File: config.mk
export PLATFORM = ihp-sg13g2
export DESIGN_NAME = disp_bcd_seg
export DESIGN_NICKNAME = d
export VERILOG_FILES = /design/src/rtl/disp_bcd_seg.sv
export SDC_FILE = /design/constraint.sdc
export NUM_CORES = 1
export LEC_CHECK = 0
export BUFFER_PORTS_ARGS = -buffer_cell sg13g2_buf_4
export CAP_MARGIN = 20
export CORE_UTILIZATION = 40
export CTS_BUF_LIST = sg13g2_buf_4 sg13g2_buf_8 sg13g2_buf_16
export DETAILED_ROUTE_END_ITERATION = 7
export SETUP_SLACK_MARGIN = 0.4
export SLEW_MARGIN = 20
export SYNTH_ARGS = -nofsm -noshare
export SYNTH_HDL_FRONTEND = slang
export SYNTH_SLANG_ARGS = --single-unit
File: constraint.sdc
create_clock -name clk -period 1.45 [get_ports clk]
set_input_delay 0.0725 -clock clk [delete_from_list [all_inputs] [get_ports clk]]
set_output_delay 0.0725 -clock clk [all_outputs]
set_load 0.1 [all_outputs]
File: src/rtl/disp_bcd_seg.sv
// Binary to seven-segment display driver.
// Decimal via serial double dabble, hex via direct nibble mapping.
module disp_bcd_seg #(
  parameter int WIDTH          = 16,
  parameter int DIGITS         = 6,
  parameter int SEG_ACTIVE_LOW = 1
) (
  input  logic                  clk,
  input  logic                  rst,
  input  logic [WIDTH-1:0]      value,
  input  logic                  load,
  input  logic                  hex_mode,
  input  logic                  blank_lz,
  output logic [7*DIGITS-1:0]   seg,
  output logic                  busy,
  output logic                  done,
  output logic                  overflow
);

  localparam int BW = 4 * DIGITS;
  localparam int PW = (WIDTH > BW) ? WIDTH : BW;
  localparam int CW = $clog2(WIDTH + 1);
  localparam logic [6:0] BLANK = (SEG_ACTIVE_LOW != 0) ? 7'h7F : 7'h00;

  typedef enum logic [1:0] {IDLE, CONV, DONE} state_t;

  state_t            state, state_nx;
  logic [WIDTH-1:0]  sh;
  logic [BW-1:0]     bcd;
  logic [BW-1:0]     bcd_adj;
  logic [CW-1:0]     cnt;
  logic              hex_q;
  logic              blank_q;
  logic              ovf;
  logic [PW-1:0]     val_pad;
  logic [PW-1:0]     sh_pad;
  logic [BW-1:0]     digits;
  logic [7*DIGITS-1:0] seg_nx;
  logic              seen;
  logic [3:0]        nib;
  logic [6:0]        code;

  function automatic logic [6:0] enc(input logic [3:0] d);
    unique case (d)
      4'h0: enc = 7'h3F;
      4'h1: enc = 7'h06;
      4'h2: enc = 7'h5B;
      4'h3: enc = 7'h4F;
      4'h4: enc = 7'h66;
      4'h5: enc = 7'h6D;
      4'h6: enc = 7'h7D;
      4'h7: enc = 7'h07;
      4'h8: enc = 7'h7F;
      4'h9: enc = 7'h6F;
      4'hA: enc = 7'h77;
      4'hB: enc = 7'h7C;
      4'hC: enc = 7'h39;
      4'hD: enc = 7'h5E;
      4'hE: enc = 7'h79;
      4'hF: enc = 7'h71;
    endcase
  endfunction

  assign val_pad  = PW'(value);
  assign sh_pad   = PW'(sh);
  assign busy     = (state != IDLE);
  assign overflow = ovf;

  always_comb begin
    state_nx = state;
    unique case (state)
      IDLE: if (load) state_nx = hex_mode ? DONE : CONV;
      CONV: if (cnt == CW'(WIDTH - 1)) state_nx = DONE;
      DONE: state_nx = IDLE;
      default: state_nx = IDLE;
    endcase
  end

  always_comb begin
    bcd_adj = bcd;
    for (int i = 0; i < DIGITS; i++) begin
      if (bcd[4*i +: 4] >= 4'd5)
        bcd_adj[4*i +: 4] = bcd[4*i +: 4] + 4'd3;
    end
  end

  // Scan from the top digit so leading zeros blank until the first nonzero.
  always_comb begin
    digits = hex_q ? sh_pad[BW-1:0] : bcd;
    seen   = 1'b0;
    nib    = 4'd0;
    code   = 7'h00;
    seg_nx = '0;
    for (int i = DIGITS - 1; i >= 0; i--) begin
      nib = digits[4*i +: 4];
      if (nib != 4'd0 || i == 0) seen = 1'b1;
      if (ovf) code = 7'h40;
      else if (blank_q && !seen) code = 7'h00;
      else code = enc(nib);
      seg_nx[7*i +: 7] = (SEG_ACTIVE_LOW != 0) ? ~code : code;
    end
  end

  always_ff @(posedge clk) begin
    if (!rst) state <= IDLE;
    else state <= state_nx;
  end

  always_ff @(posedge clk) begin
    if (!rst) begin
      sh      <= '0;
      bcd     <= '0;
      cnt     <= '0;
      hex_q   <= 1'b0;
      blank_q <= 1'b0;
      ovf     <= 1'b0;
      done    <= 1'b0;
      seg     <= {DIGITS{BLANK}};
    end else begin
      done <= 1'b0;
      unique case (state)
        IDLE: begin
          if (load) begin
            sh      <= value;
            bcd     <= '0;
            cnt     <= '0;
            hex_q   <= hex_mode;
            blank_q <= blank_lz;
            ovf     <= hex_mode && ((val_pad >> BW) != '0);
          end
        end
        CONV: begin
          if (bcd_adj[BW-1]) ovf <= 1'b1;
          bcd <= {bcd_adj[BW-2:0], sh[WIDTH-1]};
          sh  <= sh << 1;
          cnt <= cnt + 1'b1;
        end
        DONE: begin
          seg  <= seg_nx;
          done <= 1'b1;
        end
        default: ;
      endcase
    end
  end

endmodule
; Word level (Yosys, flattened, before mapping)
; Memory sizes are Yosys's and may differ from the RTL's.
; Index checks and enable logic that the tools add are counted.
; Widths: inputs -> output; s select.
[totals]
ff_bits = 93
rom_bits = 672
in_bits = 21
output_inout_bits = 45
elab_cells = 99
memories = 6
[op_classes]
addsub = 7
n_lt_le_gt_ge = 6
n_eq_ne = 6
n_mux = 37
bitwise = 6
reduce_logical = 22
[mem_list]
columns = memory, depth, width, read_ports, rd_clocked_by_memory_dff, wr, line_no
row1 = (no name shown), 16, 7, 1, 0, 0, 44  ; unique case (d)
row2 = (no name shown), 16, 7, 1, 0, 0, 44
row3 = (no name shown), 16, 7, 1, 0, 0, 44
row4 = (no name shown), 16, 7, 1, 0, 0, 44
row5 = (no name shown), 16, 7, 1, 0, 0, 44
row6 = (no name shown), 16, 7, 1, 0, 0, 44
[op_table]
columns = operator, n
row1 = $mux 7, 11
row2 = $mux 24, 2
row3 = $pmux 24 s2, 1
row4 = $not 7->7, 6
row5 = $pmux 16 s2, 1
row6 = $add 4x2->4 const B, 6
row7 = $ge 4x3->1 const B, 6
row8 = $mux 4, 6
row9 = $reduce_bool 4->1, 5
row10 = $mux 16, 1
row11 = $pmux 5 s2, 1
row12 = $mux 1, 8
row13 = $mux 2, 3
row14 = $ne 2x2->1 const B, 3
row15 = $reduce_and 2->1, 3
row16 = $add 5x1->5 const B, 1
row17 = $eq 5x4->1 const B, 1
row18 = $logic_and 1x1->1, 5
row19 = $logic_not 1->1, 5
row20 = $mux 5, 1
row21 = $pmux 2 s2, 1
row22 = $reduce_bool 2->1, 2
row23 = $reduce_and 3->1, 1
row24 = $eq 2x1->1 const B, 1
row25 = other kinds (3), 3

; Depth between registers and ports, before layout
; Gate-level depths: netlist (run 1).
[depth]
word_depth = 12
depth_mapped = 10

; Worst setup path after synthesis (run 1)
; Ideal clock, no wire load.
[synth_path]
path_kind = flip-flop to flip-flop
startpoint = reg ovf, in the netlist overflow
endpoint = reg seg[8]
t_arrival_ns = 1.029
path_slack_ns = 0.291
stages_incl_launch_ff = 8
synth_period_minus_slack_ns = 1.159
path_cell_list = dfrbpq_1 > nor2_2 > buf_8 > nand4_1 > buf_4 > o21ai_1 > buf_4 > a22oi_1
[synth_via]
elab_chain_cells = 2
[synth_lines]
columns = item, line_no
row1 = from (decl), 34  ; logic ovf;
row2 = from (signal assigned), 129  ; ovf <= hex_mode && ((val_pad >> BW) != '0);
row3 = $mux 7, 97  ; if (ovf) code = 7'h40;
row4 = $not 7->7, 100  ; seg_nx[7*i +: 7] = (SEG_ACTIVE_LOW != 0) ? ~code : code;
row5 = to (signal assigned), 118  ; seg <= {DIGITS{BLANK}};
row6 = to (signal assigned), 139  ; seg <= seg_nx;
row7 = to (decl), 14  ; output logic [7*DIGITS-1:0] seg,
; Every way passes these cells.
; A chain may end at the register's enable or synchronous reset.

; Worst setup path after layout (run 1)
[layout_path]
startpoint = reg hex_q
endpoint = reg seg[17]
[layout_via]
elab_chain_cells = 11
[layout_lines]
columns = item, line_no
row1 = from (decl), 32  ; logic hex_q;
row2 = from (signal assigned), 127  ; hex_q <= hex_mode;
row3 = $mux 24 *, 89  ; digits = hex_q ? sh_pad[BW-1:0] : bcd;
row4 = $reduce_bool 4->1, 96  ; if (nib != 4'd0 || i == 0) seen = 1'b1;
row5 = $mux 1 (4 in a row), 96
row6 = $logic_not 1->1, 98  ; else if (blank_q && !seen) code = 7'h00;
row7 = $logic_and 1x1->1, 98
row8 = $mux 7 *, 98
row9 = $mux 7 *, 97
row10 = $not 7->7 *, 100
; Mark *: on every way between the ends. The rest lies on a longest branch, timed or not.

==> results of run 1 <==
==> kinds of logic after synthesis <==
group	share of synthesized area [%]
other cells	0.0677
simple gates	22.2
compound gates	20.5
mux	3.73
buf+inv	9.57
flops	42.5
xor+xnor	1.35
==> power by group through the flow <==
stage	clock network, W	registers [W]	logic [W]
floorplan	0	0.00380	0.000320
global placement	0	0.00357	0.000780
detailed placement	0	0.00357	0.000781
CTS	0.00257	0.00355	0.000861
global route	0.00269	0.00356	0.00111
finish	0.00253	0.00355	0.00104
==> placed cells by master (no fill, tap or decap), drive strengths merged, types with 17 or more instances in the layout <==
cell type / instances
and2: 17
mux2: 22
tiehi: 93
nand2b: 22
nand2: 71
a21oi: 99
nor3: 18
nor2: 103
o21ai: 62
inv: 55
dfrbpq: 93
buf: 235
a22oi: 46
==> worst max-delay path by stage <==
stage | slack, ns | cells after the start | start | endpoint
final | 0.27 | 8 | hex_q$_SDFFE_PN0P_ | seg[17]$_SDFFE_PN1P_
after detailed placement | -0.09 | 5 | state[1]$_SDFFE_PN0P_ | seg[10]$_SDFFE_PN1P_
after floorplan | 0.35 | 10 | state[0]$_SDFFE_PN0P_ | seg[8]$_SDFFE_PN1P_
after CTS | 0.28 | 7 | hex_q$_SDFFE_PN0P_ | seg[27]$_SDFFE_PN1P_
after global routing | 0.21 | 8 | hex_q$_SDFFE_PN0P_ | seg[17]$_SDFFE_PN1P_
after global placement | -0.06 | 6 | hex_q$_SDFFE_PN0P_ | seg[9]$_SDFFE_PN1P_
==> metal layers <==
| layer | track usage [%] | vias up | share of wire (%) |
|---|---|---|---|
| Metal1 | - | 3096 | - |
| Metal2 | 19.2 | 2673 | 52 |
| Metal3 | 12.5 | 153 | 44 |
| Metal4 | 0.0785 | 0 | 3.1 |
| Metal5 | 0 | - | 0 |
==> registers in the layout (all words and copies together) (netlist names) <==
signal,count
seg,42
bcd,24
sh,16
cnt,5
state,2
blank_q,1
done,1
hex_q,1
overflow,1
==> stage by stage <==
step	hold slack (ns)	util, %	instance area (sq um)	TNS, ns
final	0.0176	57.8	15000	0
after floorplan	0.178	-	11400	0
after detailed placement	0.263	46.9	12100	-0.867
after CTS	0.000761	53.6	13900	0
after global placement	0.259	46.9	12100	-0.407
after global routing	-0.00641	57.8	15000	0
==> critical path, cell delays in order (launching register included) <==
cell,delay (ns)
dfrbpq_2,0.24
buf_8,0.10
buf_8,0.07
mux2_2,0.22
buf_2,0.10
nand2b_2,0.12
o21ai_1,0.10
nor2_1,0.06
a22oi_1,0.06
==> cell type report <==
type | instances | share of cell area [%]
multi-input cells | 546 | 37.6
flip-flops and latches | 93 | 30.5
clock buffers | 17 | 5.00
clock inverters | 15 | 0.545
repair buffers | 226 | 20.2
inverters | 40 | 1.55
tie cells | 93 | 4.51
==> timing repair <==
item | in CTS | in global routing
pin swaps | 25 | 45
hold endpoints to repair | 6 | 4
gates cloned | 0 | 0
gates resized for setup | 115 | 128
setup buffers | 40 | 34
hold buffers | 4 | 4
endpoints found under the setup margin | 87 | 89
==> flow_results.xml, run 1 <==
<?xml version="1.0" encoding="UTF-8"?>
<metrics>
  <group name="sta">
    <metric name="final_critical_path_setup_slack" unit="ns">0.269</metric>
    <metric name="fanout_violations" unit="">1</metric>
    <metric name="fmax" unit="MHz">846</metric>
    <metric name="finalWorstPathRequiredPeriod" unit="ns">1.18</metric>
    <metric name="worst_slew_margin_rel" unit="%">90.9</metric>
    <metric name="post_route_clock_period_utilization" unit="%">81.5</metric>
    <metric name="worst_pin_slew" unit="ns">0.228</metric>
    <metric name="timing_hold_violations_final" unit="">0</metric>
    <metric name="rsz0062_at_grt" unit="">true</metric>
    <metric name="finClkSkew" unit="ns">0.00605</metric>
    <metric name="report.final.setup_viol" unit="">0</metric>
    <metric name="final_max_slew_viol_count" unit="">0</metric>
  </group>
  <group name="route">
    <metric name="wirelength_metal2" unit="microns">12300</metric>
    <metric name="drt_pass1_iterations" unit="">5</metric>
    <metric name="dr_total_vias" unit="">5922</metric>
    <metric name="metal3RoutedLength" unit="microns">10400</metric>
    <metric name="vias_per_cell" unit="">5.75</metric>
    <metric name="wl_per_cell" unit="microns">22.8</metric>
    <metric name="detailroute.wirelength.metal4" unit="microns">736</metric>
    <metric name="route.detailed.drc" unit="">0</metric>
    <metric name="detail-route-antenna-nets" unit="">0</metric>
    <metric name="drt_first_iter_violations" unit="">396</metric>
    <metric name="totalWireLength" unit="microns">23500</metric>
  </group>
  <group name="power">
    <metric name="netSwitchingFraction" unit="%">21.4</metric>
    <metric name="power.static_leakage" unit="nW">794</metric>
    <metric name="power.internal" unit="W">0.00559</metric>
    <metric name="seqPwrFrac" unit="%">49.8</metric>
    <metric name="pwr_density_cell" unit="nW/um^2">475</metric>
    <metric name="share_comb_of_total_power" unit="%">14.7</metric>
    <metric name="peakVddDrop" unit="mV">23.0</metric>
    <metric name="design_power_total" unit="W">0.00712</metric>
    <metric name="power_switching" unit="W">0.00153</metric>
    <metric name="share_clk_of_total_power" unit="%">35.5</metric>
  </group>
  <group name="worst_setup_path">
    <metric name="reg2regPathDepth" unit="">8</metric>
    <metric name="crit_arrival" unit="ns">1.36</metric>
    <metric name="crit_type" unit="">reg2reg</metric>
    <metric name="endpoint_kind" unit="">flop</metric>
    <metric name="worst_setup_path_start_kind" unit="">flop</metric>
    <metric name="critical_path_peak_fanout" unit="">6</metric>
    <metric name="worst_ep_required_time" unit="ns">1.63</metric>
    <metric name="r2r_slack" unit="ns">0.27</metric>
    <metric name="crit-reg2reg-capture" unit="">seg[17]$_SDFFE_PN1P_</metric>
    <metric name="reg2reg_from" unit="">hex_q$_SDFFE_PN0P_</metric>
  </group>
  <group name="synthesis">
    <metric name="flops_latches_synth" unit="">93</metric>
    <metric name="synth_most_common_cell" unit="">nor2_1</metric>
    <metric name="yosysTopAreaCellShare" unit="%">42.5</metric>
    <metric name="number_of_cells_produced_by_synthesis" unit="">765</metric>
    <metric name="yosys_cell_types" unit="">31</metric>
    <metric name="postSynth.topFlopCell" unit="">dfrbpq_1</metric>
    <metric name="synthTopCellsByArea" unit="">dfrbpq_1, a21oi_1, nor2_1</metric>
    <metric name="synthDominantAreaCellType" unit="">dfrbpq_1</metric>
    <metric name="synthTopCellsByCount" unit="">nor2_1, a21oi_1, dfrbpq_1</metric>
    <metric name="avgSynthCellArea" unit="sq um">14.0</metric>
    <metric name="syn_area" unit="sq um">10700</metric>
    <metric name="yosys_warnings" unit="">1</metric>
    <metric name="synth-seq-area-share" unit="%">42.5</metric>
  </group>
  <group name="global_routing">
    <metric name="first_global_vias" unit="">5828</metric>
    <metric name="grt_start_max_net_pins" unit="">17</metric>
    <metric name="wire_length_of_the_first_global_routing_pass" unit="microns">35600</metric>
    <metric name="antenna_found_initial" unit="">0</metric>
    <metric name="track_usage" unit="%">7.78</metric>
    <metric name="gr-total-overflow" unit="">0</metric>
  </group>
  <group name="floorplanning">
    <metric name="floorplan_core_area" unit="sq um">25900</metric>
    <metric name="chipHeight" unit="microns">199</metric>
    <metric name="die_outline_area" unit="sq um">39500</metric>
    <metric name="num_rows" unit="">42</metric>
    <metric name="num_tap_cells" unit="">0</metric>
    <metric name="die-width" unit="microns">199</metric>
    <metric name="initial_core_util" unit="%">41.4</metric>
    <metric name="io-pin-count" unit="">66</metric>
  </group>
  <group name="final_layout">
    <metric name="multiInputGateArea" unit="sq um">5640</metric>
    <metric name="num-fill-cells" unit="">1408</metric>
    <metric name="n_antenna_cell" unit="">0</metric>
    <metric name="drive_gt1_share" unit="%">28.4</metric>
    <metric name="number_of_nets_in_the_final_layout" unit="">1038</metric>
    <metric name="sequential_cell_area" unit="sq um">4570</metric>
    <metric name="layout.cells.non_filler" unit="">1030</metric>
    <metric name="area.growth.synth_to_final" unit="%">39.8</metric>
  </group>
  <group name="status">
    <metric name="run_status" unit="">finished, violations left</metric>
    <metric name="failed_checks" unit="">max-fanout violations</metric>
  </group>
  <group name="clocking">
    <metric name="cts-htree-levels" unit="">4</metric>
    <metric name="cts.sinks" unit="">93</metric>
    <metric name="cts_inserted_buffers" unit="">17</metric>
    <metric name="cts.path.max_buffers" unit="">2</metric>
    <metric name="clk_pin_slew_worst_paths" unit="ns">0.03</metric>
    <metric name="worst_skew_pair_later_pin_latency" unit="ns">0.30</metric>
    <metric name="cts_tree" unit="">done</metric>
    <metric name="clk_root_buffer_cell" unit="">buf_8</metric>
  </group>
  <group name="worst_hold_path">
    <metric name="holdPathEnd" unit="">sh[3]$_SDFFE_PN0P_</metric>
    <metric name="timing.hold.worst_path_depth" unit="">5</metric>
    <metric name="min_path_type" unit="">in2reg</metric>
    <metric name="hold_path.startpoint" unit="">value[3]</metric>
  </group>
  <group name="place">
    <metric name="hpwlAfterDp" unit="microns">16200</metric>
    <metric name="gpl.final_weighted_congestion" unit="">0.482</metric>
    <metric name="dp_slack" unit="ns">-0.0921</metric>
    <metric name="dp.cells" unit="">916</metric>
    <metric name="portBuffers" unit="">65</metric>
  </group>
  <group name="run">
    <metric name="drv_cap" unit="">0</metric>
  </group>
</metrics>
Note: power is estimated with default switching activity, not from simulation.
==> run 2, diff against run 1 <==
Settings changed: ABC_AREA set to 1.
Clock period 1.45 ns to 1.2 ns, I/O delays scaled along.
==> run 2 against run 1 <==
  * The run ends with max-fanout violations, negative setup slack unresolved
  * Clock skew rose by 0.0031 ns
  * Synthesized cell count rose by 5.0%
  * Sequential cell count stayed put
==> flow_results.xml, run 2 <==
<?xml version="1.0" encoding="UTF-8"?>
<metrics>
  <group name="final_layout">
    <metric name="layout.cells.most_common_list" unit="">nand2_2, buf_1, nand2_1</metric>
    <metric name="num-fill-cells" unit="">1287</metric>
    <metric name="final_common_cell" unit="">nand2_2</metric>
    <metric name="register_bank_with_the_most_flops" unit="">seg</metric>
    <metric name="area.growth.synth_to_final" unit="%">59.5</metric>
    <metric name="reg_top3" unit="">seg x42, bcd x24, sh x16</metric>
    <metric name="layout.cells.non_filler" unit="">1164</metric>
    <metric name="drive_gt1_share" unit="%">39.8</metric>
    <metric name="largest_reg_flops" unit="">42</metric>
    <metric name="n_antenna_cell" unit="">0</metric>
    <metric name="postLayoutCoreUtil" unit="%">65.8</metric>
    <metric name="number_of_nets_in_the_final_layout" unit="">1174</metric>
  </group>
  <group name="global_routing">
    <metric name="grt_use_metal2" unit="%">20.1</metric>
    <metric name="first_global_vias" unit="">6216</metric>
    <metric name="gr-total-overflow" unit="">0</metric>
    <metric name="use_metal3" unit="%">13.6</metric>
    <metric name="wire_length_of_the_first_global_routing_pass" unit="microns">38100</metric>
    <metric name="antenna_found_initial" unit="">0</metric>
    <metric name="track_usage" unit="%">8.29</metric>
    <metric name="grt_start_max_net_pins" unit="">17</metric>
    <metric name="busiest_layer" unit="">Metal2</metric>
    <metric name="grtUsagemetal4" unit="%">0.0565</metric>
  </group>
  <group name="worst_hold_path">
    <metric name="holdPathEnd" unit="">sh[6]$_SDFFE_PN0P_</metric>
    <metric name="timing.hold.worst_path_depth" unit="">4</metric>
    <metric name="hold_path.startpoint" unit="">value[6]</metric>
    <metric name="min_path_type" unit="">in2reg</metric>
  </group>
  <group name="sta">
    <metric name="worst_slew_margin_rel" unit="%">91.0</metric>
    <metric name="fanout_violations" unit="">1</metric>
    <metric name="final_critical_path_setup_slack" unit="ns">-0.0297</metric>
    <metric name="final_max_slew_viol_count" unit="">0</metric>
    <metric name="post_route_clock_period_utilization" unit="%">102</metric>
    <metric name="worst_pin_slew" unit="ns">0.225</metric>
    <metric name="fmax" unit="MHz">813</metric>
    <metric name="rsz0062_at_grt" unit="">true</metric>
    <metric name="finClkSkew" unit="ns">0.00913</metric>
    <metric name="report.final.setup_viol" unit="">7</metric>
    <metric name="finalWorstPathRequiredPeriod" unit="ns">1.23</metric>
    <metric name="timing_hold_violations_final" unit="">0</metric>
  </group>
  <group name="clocking">
    <metric name="cts_inserted_buffers" unit="">17</metric>
    <metric name="cts.sinks" unit="">93</metric>
    <metric name="worst_skew_pair_later_pin_latency" unit="ns">0.31</metric>
    <metric name="clk_pin_slew_worst_paths" unit="ns">0.03</metric>
    <metric name="cts.path.max_buffers" unit="">2</metric>
    <metric name="cts_tree" unit="">done</metric>
    <metric name="cts-htree-levels" unit="">4</metric>
    <metric name="clk_root_buffer_cell" unit="">buf_8</metric>
  </group>
  <group name="floorplanning">
    <metric name="die_outline_area" unit="sq um">39200</metric>
    <metric name="floorplan_core_area" unit="sq um">25800</metric>
    <metric name="num_tap_cells" unit="">0</metric>
    <metric name="die-width" unit="microns">198</metric>
    <metric name="chipHeight" unit="microns">198</metric>
    <metric name="io-pin-count" unit="">66</metric>
    <metric name="num_rows" unit="">42</metric>
    <metric name="initial_core_util" unit="%">41.2</metric>
  </group>
  <group name="synthesis">
    <metric name="number_of_cells_produced_by_synthesis" unit="">803</metric>
    <metric name="avgSynthCellArea" unit="sq um">13.2</metric>
    <metric name="synthTopCellsByCount" unit="">nand2_1, a21oi_1, dfrbpq_1</metric>
    <metric name="synthTopCellsByArea" unit="">dfrbpq_1, nand2_1, a21oi_1</metric>
    <metric name="syn_area" unit="sq um">10600</metric>
    <metric name="synthDominantAreaCellType" unit="">dfrbpq_1</metric>
    <metric name="yosys_cell_types" unit="">27</metric>
    <metric name="synth_most_common_cell" unit="">nand2_1</metric>
    <metric name="postSynth.topFlopCell" unit="">dfrbpq_1</metric>
    <metric name="synth-seq-area-share" unit="%">42.9</metric>
    <metric name="flops_latches_synth" unit="">93</metric>
    <metric name="yosys_warnings" unit="">1</metric>
    <metric name="yosysTopAreaCellShare" unit="%">42.9</metric>
  </group>
  <group name="worst_setup_path">
    <metric name="most_common_cell_type_on_the_critical_path" unit="">nand2_2</metric>
    <metric name="r2r_slack" unit="ns">-0.03</metric>
    <metric name="reg2reg_from" unit="">hex_q$_SDFFE_PN0P_</metric>
    <metric name="crit-reg2reg-capture" unit="">seg[16]$_SDFFE_PN1P_</metric>
    <metric name="cp_cell_sequence" unit="">buf_8 &gt; nor2_2 &gt; nor2_1 &gt; nor2b_2 &gt; nand2_2 &gt; nand2_2 &gt; nand3_1 &gt; buf_4 &gt; a21oi_2 &gt; nand2b_1</metric>
    <metric name="cp_slowest_cell" unit="">dfrbpq_2</metric>
    <metric name="endpoint_kind" unit="">flop</metric>
    <metric name="worst_ep_required_time" unit="ns">1.38</metric>
    <metric name="critical_path_peak_fanout" unit="">6</metric>
    <metric name="reg2regPathDepth" unit="">10</metric>
    <metric name="worst_setup_path_start_kind" unit="">flop</metric>
    <metric name="timing.critical_path.slowest_cell_delay" unit="ns">0.24</metric>
    <metric name="crit_type" unit="">reg2reg</metric>
    <metric name="crit_arrival" unit="ns">1.41</metric>
  </group>
  <group name="route">
    <metric name="dr_total_vias" unit="">6297</metric>
    <metric name="drt_pass1_iterations" unit="">4</metric>
    <metric name="vias_per_cell" unit="">5.41</metric>
    <metric name="route.detailed.drc" unit="">0</metric>
    <metric name="wl_per_cell" unit="microns">21.8</metric>
    <metric name="totalWireLength" unit="microns">25400</metric>
    <metric name="drt_first_iter_violations" unit="">327</metric>
    <metric name="detail-route-antenna-nets" unit="">0</metric>
  </group>
  <group name="power">
    <metric name="pwr_density_cell" unit="nW/um^2">565</metric>
    <metric name="power.static_leakage" unit="nW">703</metric>
    <metric name="peakVddDrop" unit="mV">13.5</metric>
  </group>
  <group name="place">
    <metric name="hpwlAfterDp" unit="microns">16900</metric>
    <metric name="gpl.final_weighted_congestion" unit="">0.492</metric>
    <metric name="dp.cells" unit="">1035</metric>
    <metric name="portBuffers" unit="">65</metric>
  </group>
  <group name="status">
    <metric name="run_status" unit="">finished, violations left</metric>
    <metric name="failed_checks" unit="">max-fanout violations, negative setup slack</metric>
  </group>
  <group name="run">
    <metric name="drv_cap" unit="">0</metric>
  </group>
</metrics>
[run 2: cell types whose count changed in the layout (fill, tap and decap cells not counted), sizes merged, moves of 8 or more]
cell	change
a21oi	+21
o21ai	+25
nand2b	-8
and2	-17
a22oi	-34
buf	+58
mux2	-22
nor2	-29
or2	-10
nand2	+138
a221oi	-12
inv	+24
nand3	+18
[run 2: worst max-delay path by stage]
stage	startpoint	end	slack, ns	depth (start not counted)
finish	hex_q$_SDFFE_PN0P_	seg[16]$_SDFFE_PN1P_	-0.03	10
floorplan	hex_q$_SDFFE_PN0P_	seg[15]$_SDFFE_PN1P_	0.07	11
global route	hex_q$_SDFFE_PN0P_	seg[14]$_SDFFE_PN1P_	-0.07	11
global placement	hex_q$_SDFFE_PN0P_	seg[15]$_SDFFE_PN1P_	-0.05	12
detailed placement	state[0]$_SDFFE_PN0P_	sh[4]$_SDFFE_PN0P_	-0.12	9
CTS	hex_q$_SDFFE_PN0P_	seg[16]$_SDFFE_PN1P_	0.009	10
[run 2: critical path: cells and delay by family, from the launching register on]
family	cells	cell delay, ns
compound gates	1	0.05
simple gates	7	0.59
flops	1	0.24
buf+inv	2	0.23
[run 2: cell type report]
cell class | count | area (sq um) | area share [%]
Tie cell | 93 | 675 | 3.98
Inverter | 66 | 519 | 3.06
Timing Repair Buffer | 286 | 4400 | 26.0
Clock buffer | 17 | 749 | 4.42
Multi-Input combinational cell | 596 | 5950 | 35.1
Sequential cell | 93 | 4580 | 27.0
Clock inverter | 13 | 70.8 | 0.418
[run 2: power breakdown]
part / switching (W) / internal, W
logic: 0.00114 / 0.000991
registers: 0.000116 / 0.00428
clock network: 0.00102 / 0.00203
[run 2: logic make-up (layout without fill, tap and decap cells)]
logic type      Yosys count  count (layout)  synth area share (%)
compound gates          226             226                  19.9
xor+xnor                  2               2                 0.273
buf+inv                 113             382                  8.56
flops                    93              93                  42.9
other cells               1              93                0.0683
simple gates            368             368                  28.3
[run 2: metal layers]
metal   share of wire [%]  vias up  wire length (microns)
Metal1                  -     3342                      -
Metal2                 52     2786                  13200
Metal3                 44      165                  11100
Metal4                4.0        4                   1010
Metal5               0.14        -                     35
[run 2: repair_timing]
| item | CTS | global route |
|---|---|---|
| setup buffers | 51 | 38 |
| hold buffers | 9 | 1 |
| pin swaps | 68 | 79 |
| resized for setup | 189 | 191 |
| endpoints found under the setup margin | 94 | 125 |
| endpoints found under the hold margin | 9 | 1 |
[run 2: through the flow]
stage | setup WS (ns) | total power (W) | cell area (sq um) | hold slack [ns] | setup TNS, ns
finish | -0.0297 | 0.00958 | 16900 | 0.0213 | -0.0813
global route | -0.0651 | 0.00992 | 16900 | 0.0219 | -0.502
CTS | 0.00899 | 0.00925 | 15400 | 0.00265 | 0
detailed placement | -0.116 | 0.00583 | 12900 | 0.258 | -0.651
global placement | -0.0505 | 0.00582 | 12900 | 0.247 | -0.0806
floorplan | 0.0677 | 0.00544 | 11600 | 0.196 | 0
==> run 3, diff against run 2 <==
Settings changed: RECOVER_POWER set to 50.
==> run 3 against run 2 <==
  * The flow still finishes with violations (max-fanout violations, negative setup slack)
  * Utilization is 2.6 points lower
  * Global-route usage stayed put
  * Sequential power hardly changed
  * Die area stayed put
  * Sequential share of layout area is 1.1 points higher
  * Worst hold slack better by 0.0053 ns
  * Setup slack better by 0.0036 ns
  * Clock skew is 0.012 ns higher
  * Power is 2.1% lower
  * Sequential cell count stayed put
  * Largest cell class unchanged
==> flow_results.xml, run 3 (synthesized netlist as in run 2, its figures left out) <==
<?xml version="1.0" encoding="UTF-8"?>
<metrics>
  <group name="status">
    <metric name="run_status" unit="">finished, violations left</metric>
    <metric name="failed_checks" unit="">max-fanout violations, negative setup slack</metric>
  </group>
  <group name="place">
    <metric name="portBuffers" unit="">65</metric>
    <metric name="hpwlAfterDp" unit="microns">16900</metric>
    <metric name="dp.cells" unit="">1035</metric>
    <metric name="gpl.final_weighted_congestion" unit="">0.492</metric>
    <metric name="dp_slack" unit="ns">-0.116</metric>
  </group>
  <group name="global_routing">
    <metric name="wire_length_of_the_first_global_routing_pass" unit="microns">38100</metric>
    <metric name="track_usage" unit="%">8.29</metric>
    <metric name="antenna_found_initial" unit="">0</metric>
    <metric name="grt_start_max_net_pins" unit="">17</metric>
    <metric name="gr-total-overflow" unit="">0</metric>
    <metric name="first_global_vias" unit="">6216</metric>
  </group>
  <group name="final_layout">
    <metric name="n_antenna_cell" unit="">0</metric>
    <metric name="register_bank_with_the_most_flops" unit="">seg</metric>
    <metric name="reg_top3" unit="">seg x42, bcd x24, sh x16</metric>
    <metric name="drive_gt1_share" unit="%">35.6</metric>
    <metric name="num-fill-cells" unit="">1358</metric>
    <metric name="postLayoutCoreUtil" unit="%">63.2</metric>
    <metric name="final_common_cell" unit="">buf_1</metric>
    <metric name="layout.cells.non_filler" unit="">1164</metric>
    <metric name="largest_reg_flops" unit="">42</metric>
    <metric name="number_of_nets_in_the_final_layout" unit="">1174</metric>
    <metric name="area.growth.synth_to_final" unit="%">53.3</metric>
    <metric name="layout.cells.most_common_list" unit="">buf_1, nand2_2, nand2_1</metric>
  </group>
  <group name="route">
    <metric name="detail-route-antenna-nets" unit="">0</metric>
    <metric name="wirelength_metal2" unit="microns">13300</metric>
    <metric name="drt_first_iter_violations" unit="">341</metric>
    <metric name="route.detailed.drc" unit="">0</metric>
    <metric name="totalWireLength" unit="microns">25500</metric>
    <metric name="drt_pass1_iterations" unit="">6</metric>
    <metric name="wl_per_cell" unit="microns">21.9</metric>
    <metric name="metal3RoutedLength" unit="microns">11200</metric>
    <metric name="vias_per_cell" unit="">5.41</metric>
    <metric name="detailroute.wirelength.metal4" unit="microns">936</metric>
    <metric name="dr_total_vias" unit="">6294</metric>
  </group>
  <group name="worst_setup_path">
    <metric name="crit_type" unit="">reg2reg</metric>
    <metric name="worst_setup_path_start_kind" unit="">flop</metric>
    <metric name="crit_arrival" unit="ns">1.42</metric>
    <metric name="critical_path_peak_fanout" unit="">6</metric>
    <metric name="worst_ep_required_time" unit="ns">1.39</metric>
    <metric name="endpoint_kind" unit="">flop</metric>
  </group>
  <group name="floorplanning">
    <metric name="die_outline_area" unit="sq um">39200</metric>
    <metric name="num_rows" unit="">42</metric>
    <metric name="num_tap_cells" unit="">0</metric>
    <metric name="initial_core_util" unit="%">41.2</metric>
    <metric name="floorplan_core_area" unit="sq um">25800</metric>
    <metric name="io-pin-count" unit="">66</metric>
    <metric name="chipHeight" unit="microns">198</metric>
    <metric name="die-width" unit="microns">198</metric>
  </group>
  <group name="sta">
    <metric name="final_critical_path_setup_slack" unit="ns">-0.0261</metric>
    <metric name="finalWorstPathRequiredPeriod" unit="ns">1.23</metric>
    <metric name="report.final.setup_viol" unit="">3</metric>
    <metric name="timing_hold_violations_final" unit="">0</metric>
    <metric name="finClkSkew" unit="ns">0.0216</metric>
    <metric name="fmax" unit="MHz">816</metric>
    <metric name="worst_pin_slew" unit="ns">0.433</metric>
    <metric name="post_route_clock_period_utilization" unit="%">102</metric>
    <metric name="fanout_violations" unit="">1</metric>
    <metric name="worst_slew_margin_rel" unit="%">82.7</metric>
    <metric name="final_max_slew_viol_count" unit="">0</metric>
    <metric name="rsz0062_at_grt" unit="">true</metric>
  </group>
  <group name="power">
    <metric name="peakVddDrop" unit="mV">13.3</metric>
    <metric name="pwr_density_cell" unit="nW/um^2">576</metric>
    <metric name="design_power_total" unit="W">0.00938</metric>
    <metric name="power.static_leakage" unit="nW">719</metric>
  </group>
  <group name="clocking">
    <metric name="cts_inserted_buffers" unit="">17</metric>
    <metric name="cts.path.max_buffers" unit="">2</metric>
    <metric name="cts_tree" unit="">done</metric>
    <metric name="clk_root_buffer_cell" unit="">buf_8</metric>
    <metric name="cts-htree-levels" unit="">4</metric>
    <metric name="worst_skew_pair_later_pin_latency" unit="ns">0.31</metric>
    <metric name="clk_pin_slew_worst_paths" unit="ns">0.03</metric>
    <metric name="cts.sinks" unit="">93</metric>
  </group>
  <group name="worst_hold_path">
    <metric name="min_path_type" unit="">in2reg</metric>
  </group>
  <group name="run">
    <metric name="drv_cap" unit="">0</metric>
  </group>
</metrics>
==> run 3: changes by cell type in the layout (fill, tap and decap cells not counted) <==
cell	before	now
buf_2	38	40
buf_8	77	46
nor3_1	2	4
dfrbpq_1	81	82
buf_16	33	32
nor3_2	10	8
buf_4	38	25
buf_1	107	150
nor2_1	21	24
dfrbpq_2	12	11
nor2_2	53	50
==> run 3: critical path, cell delays in order, from the launching register on <==
cell and delay, ns:
dfrbpq_2 0.24, buf_8 0.11, nor2_2 0.03, nor2_1 0.05, nor2b_2 0.13, nand2_2 0.06, nand2_2 0.08, nand3_1 0.15
buf_4 0.12, a21oi_2 0.05, nand2b_1 0.09
==> run 3: cell type report <==
| cell class | count | area, sq um | share of cell area (%) |
|---|---|---|---|
| multi-input combinational | 596 | 5920 | 36.4 |
| clock buffer | 17 | 749 | 4.60 |
| inverter | 66 | 519 | 3.19 |
| clock inverter | 13 | 70.8 | 0.435 |
| sequential | 93 | 4580 | 28.1 |
| timing repair buffer | 286 | 3760 | 23.1 |
| tie | 93 | 675 | 4.15 |
==> run 3: stage by stage <==
step | cell area, sq um | hold WS (ns) | setup TNS, ns
after detailed placement | 12900 | 0.258 | -0.651
after CTS | 15400 | 0.00265 | 0
final | 16300 | 0.0266 | -0.0459
after global placement | 12900 | 0.247 | -0.0806
after global routing | 16300 | 0.0219 | -0.962
after floorplan | 11600 | 0.196 | 0
==> run 3: what timing repair did <==
item | 4_1_cts | 5_1_grt
hold buffers | 9 | 1
hold endpoints to repair | 9 | 1
setup buffers | 51 | 38
endpoints found under the setup margin | 94 | 125
pin swaps | 68 | 79
resized for setup | 189 | 191
==> run 3: final timing paths <==
kind,start,end,slack [ns],cells past startpoint
max,hex_q$_SDFFE_PN0P_,seg[16]$_SDFFE_PN1P_,-0.03,10
min,value[3],sh[3]$_SDFFE_PN0P_,0.03,4
max reg2reg,hex_q$_SDFFE_PN0P_,seg[16]$_SDFFE_PN1P_,-0.03,10
min reg2reg,cnt[2]$_SDFFE_PN0P_,cnt[2]$_SDFFE_PN0P_,0.29,2
==> run 3: per-layer routing <==
metal   GRT usage (%)  vias to the layer above  part of all wire [%]
Metal1              -                     3341                     -
Metal2           20.1                     2779                    52
Metal3           13.6                      167                    44
Metal4         0.0565                        7                   3.7
Metal5              0                        -                  0.19
==> run 3: power breakdown <==
group,switching [W],internal (W)
logic,0.00113,0.000821
registers,0.0000963,0.00428
clock network,0.00102,0.00203
total,0.00225,0.00713
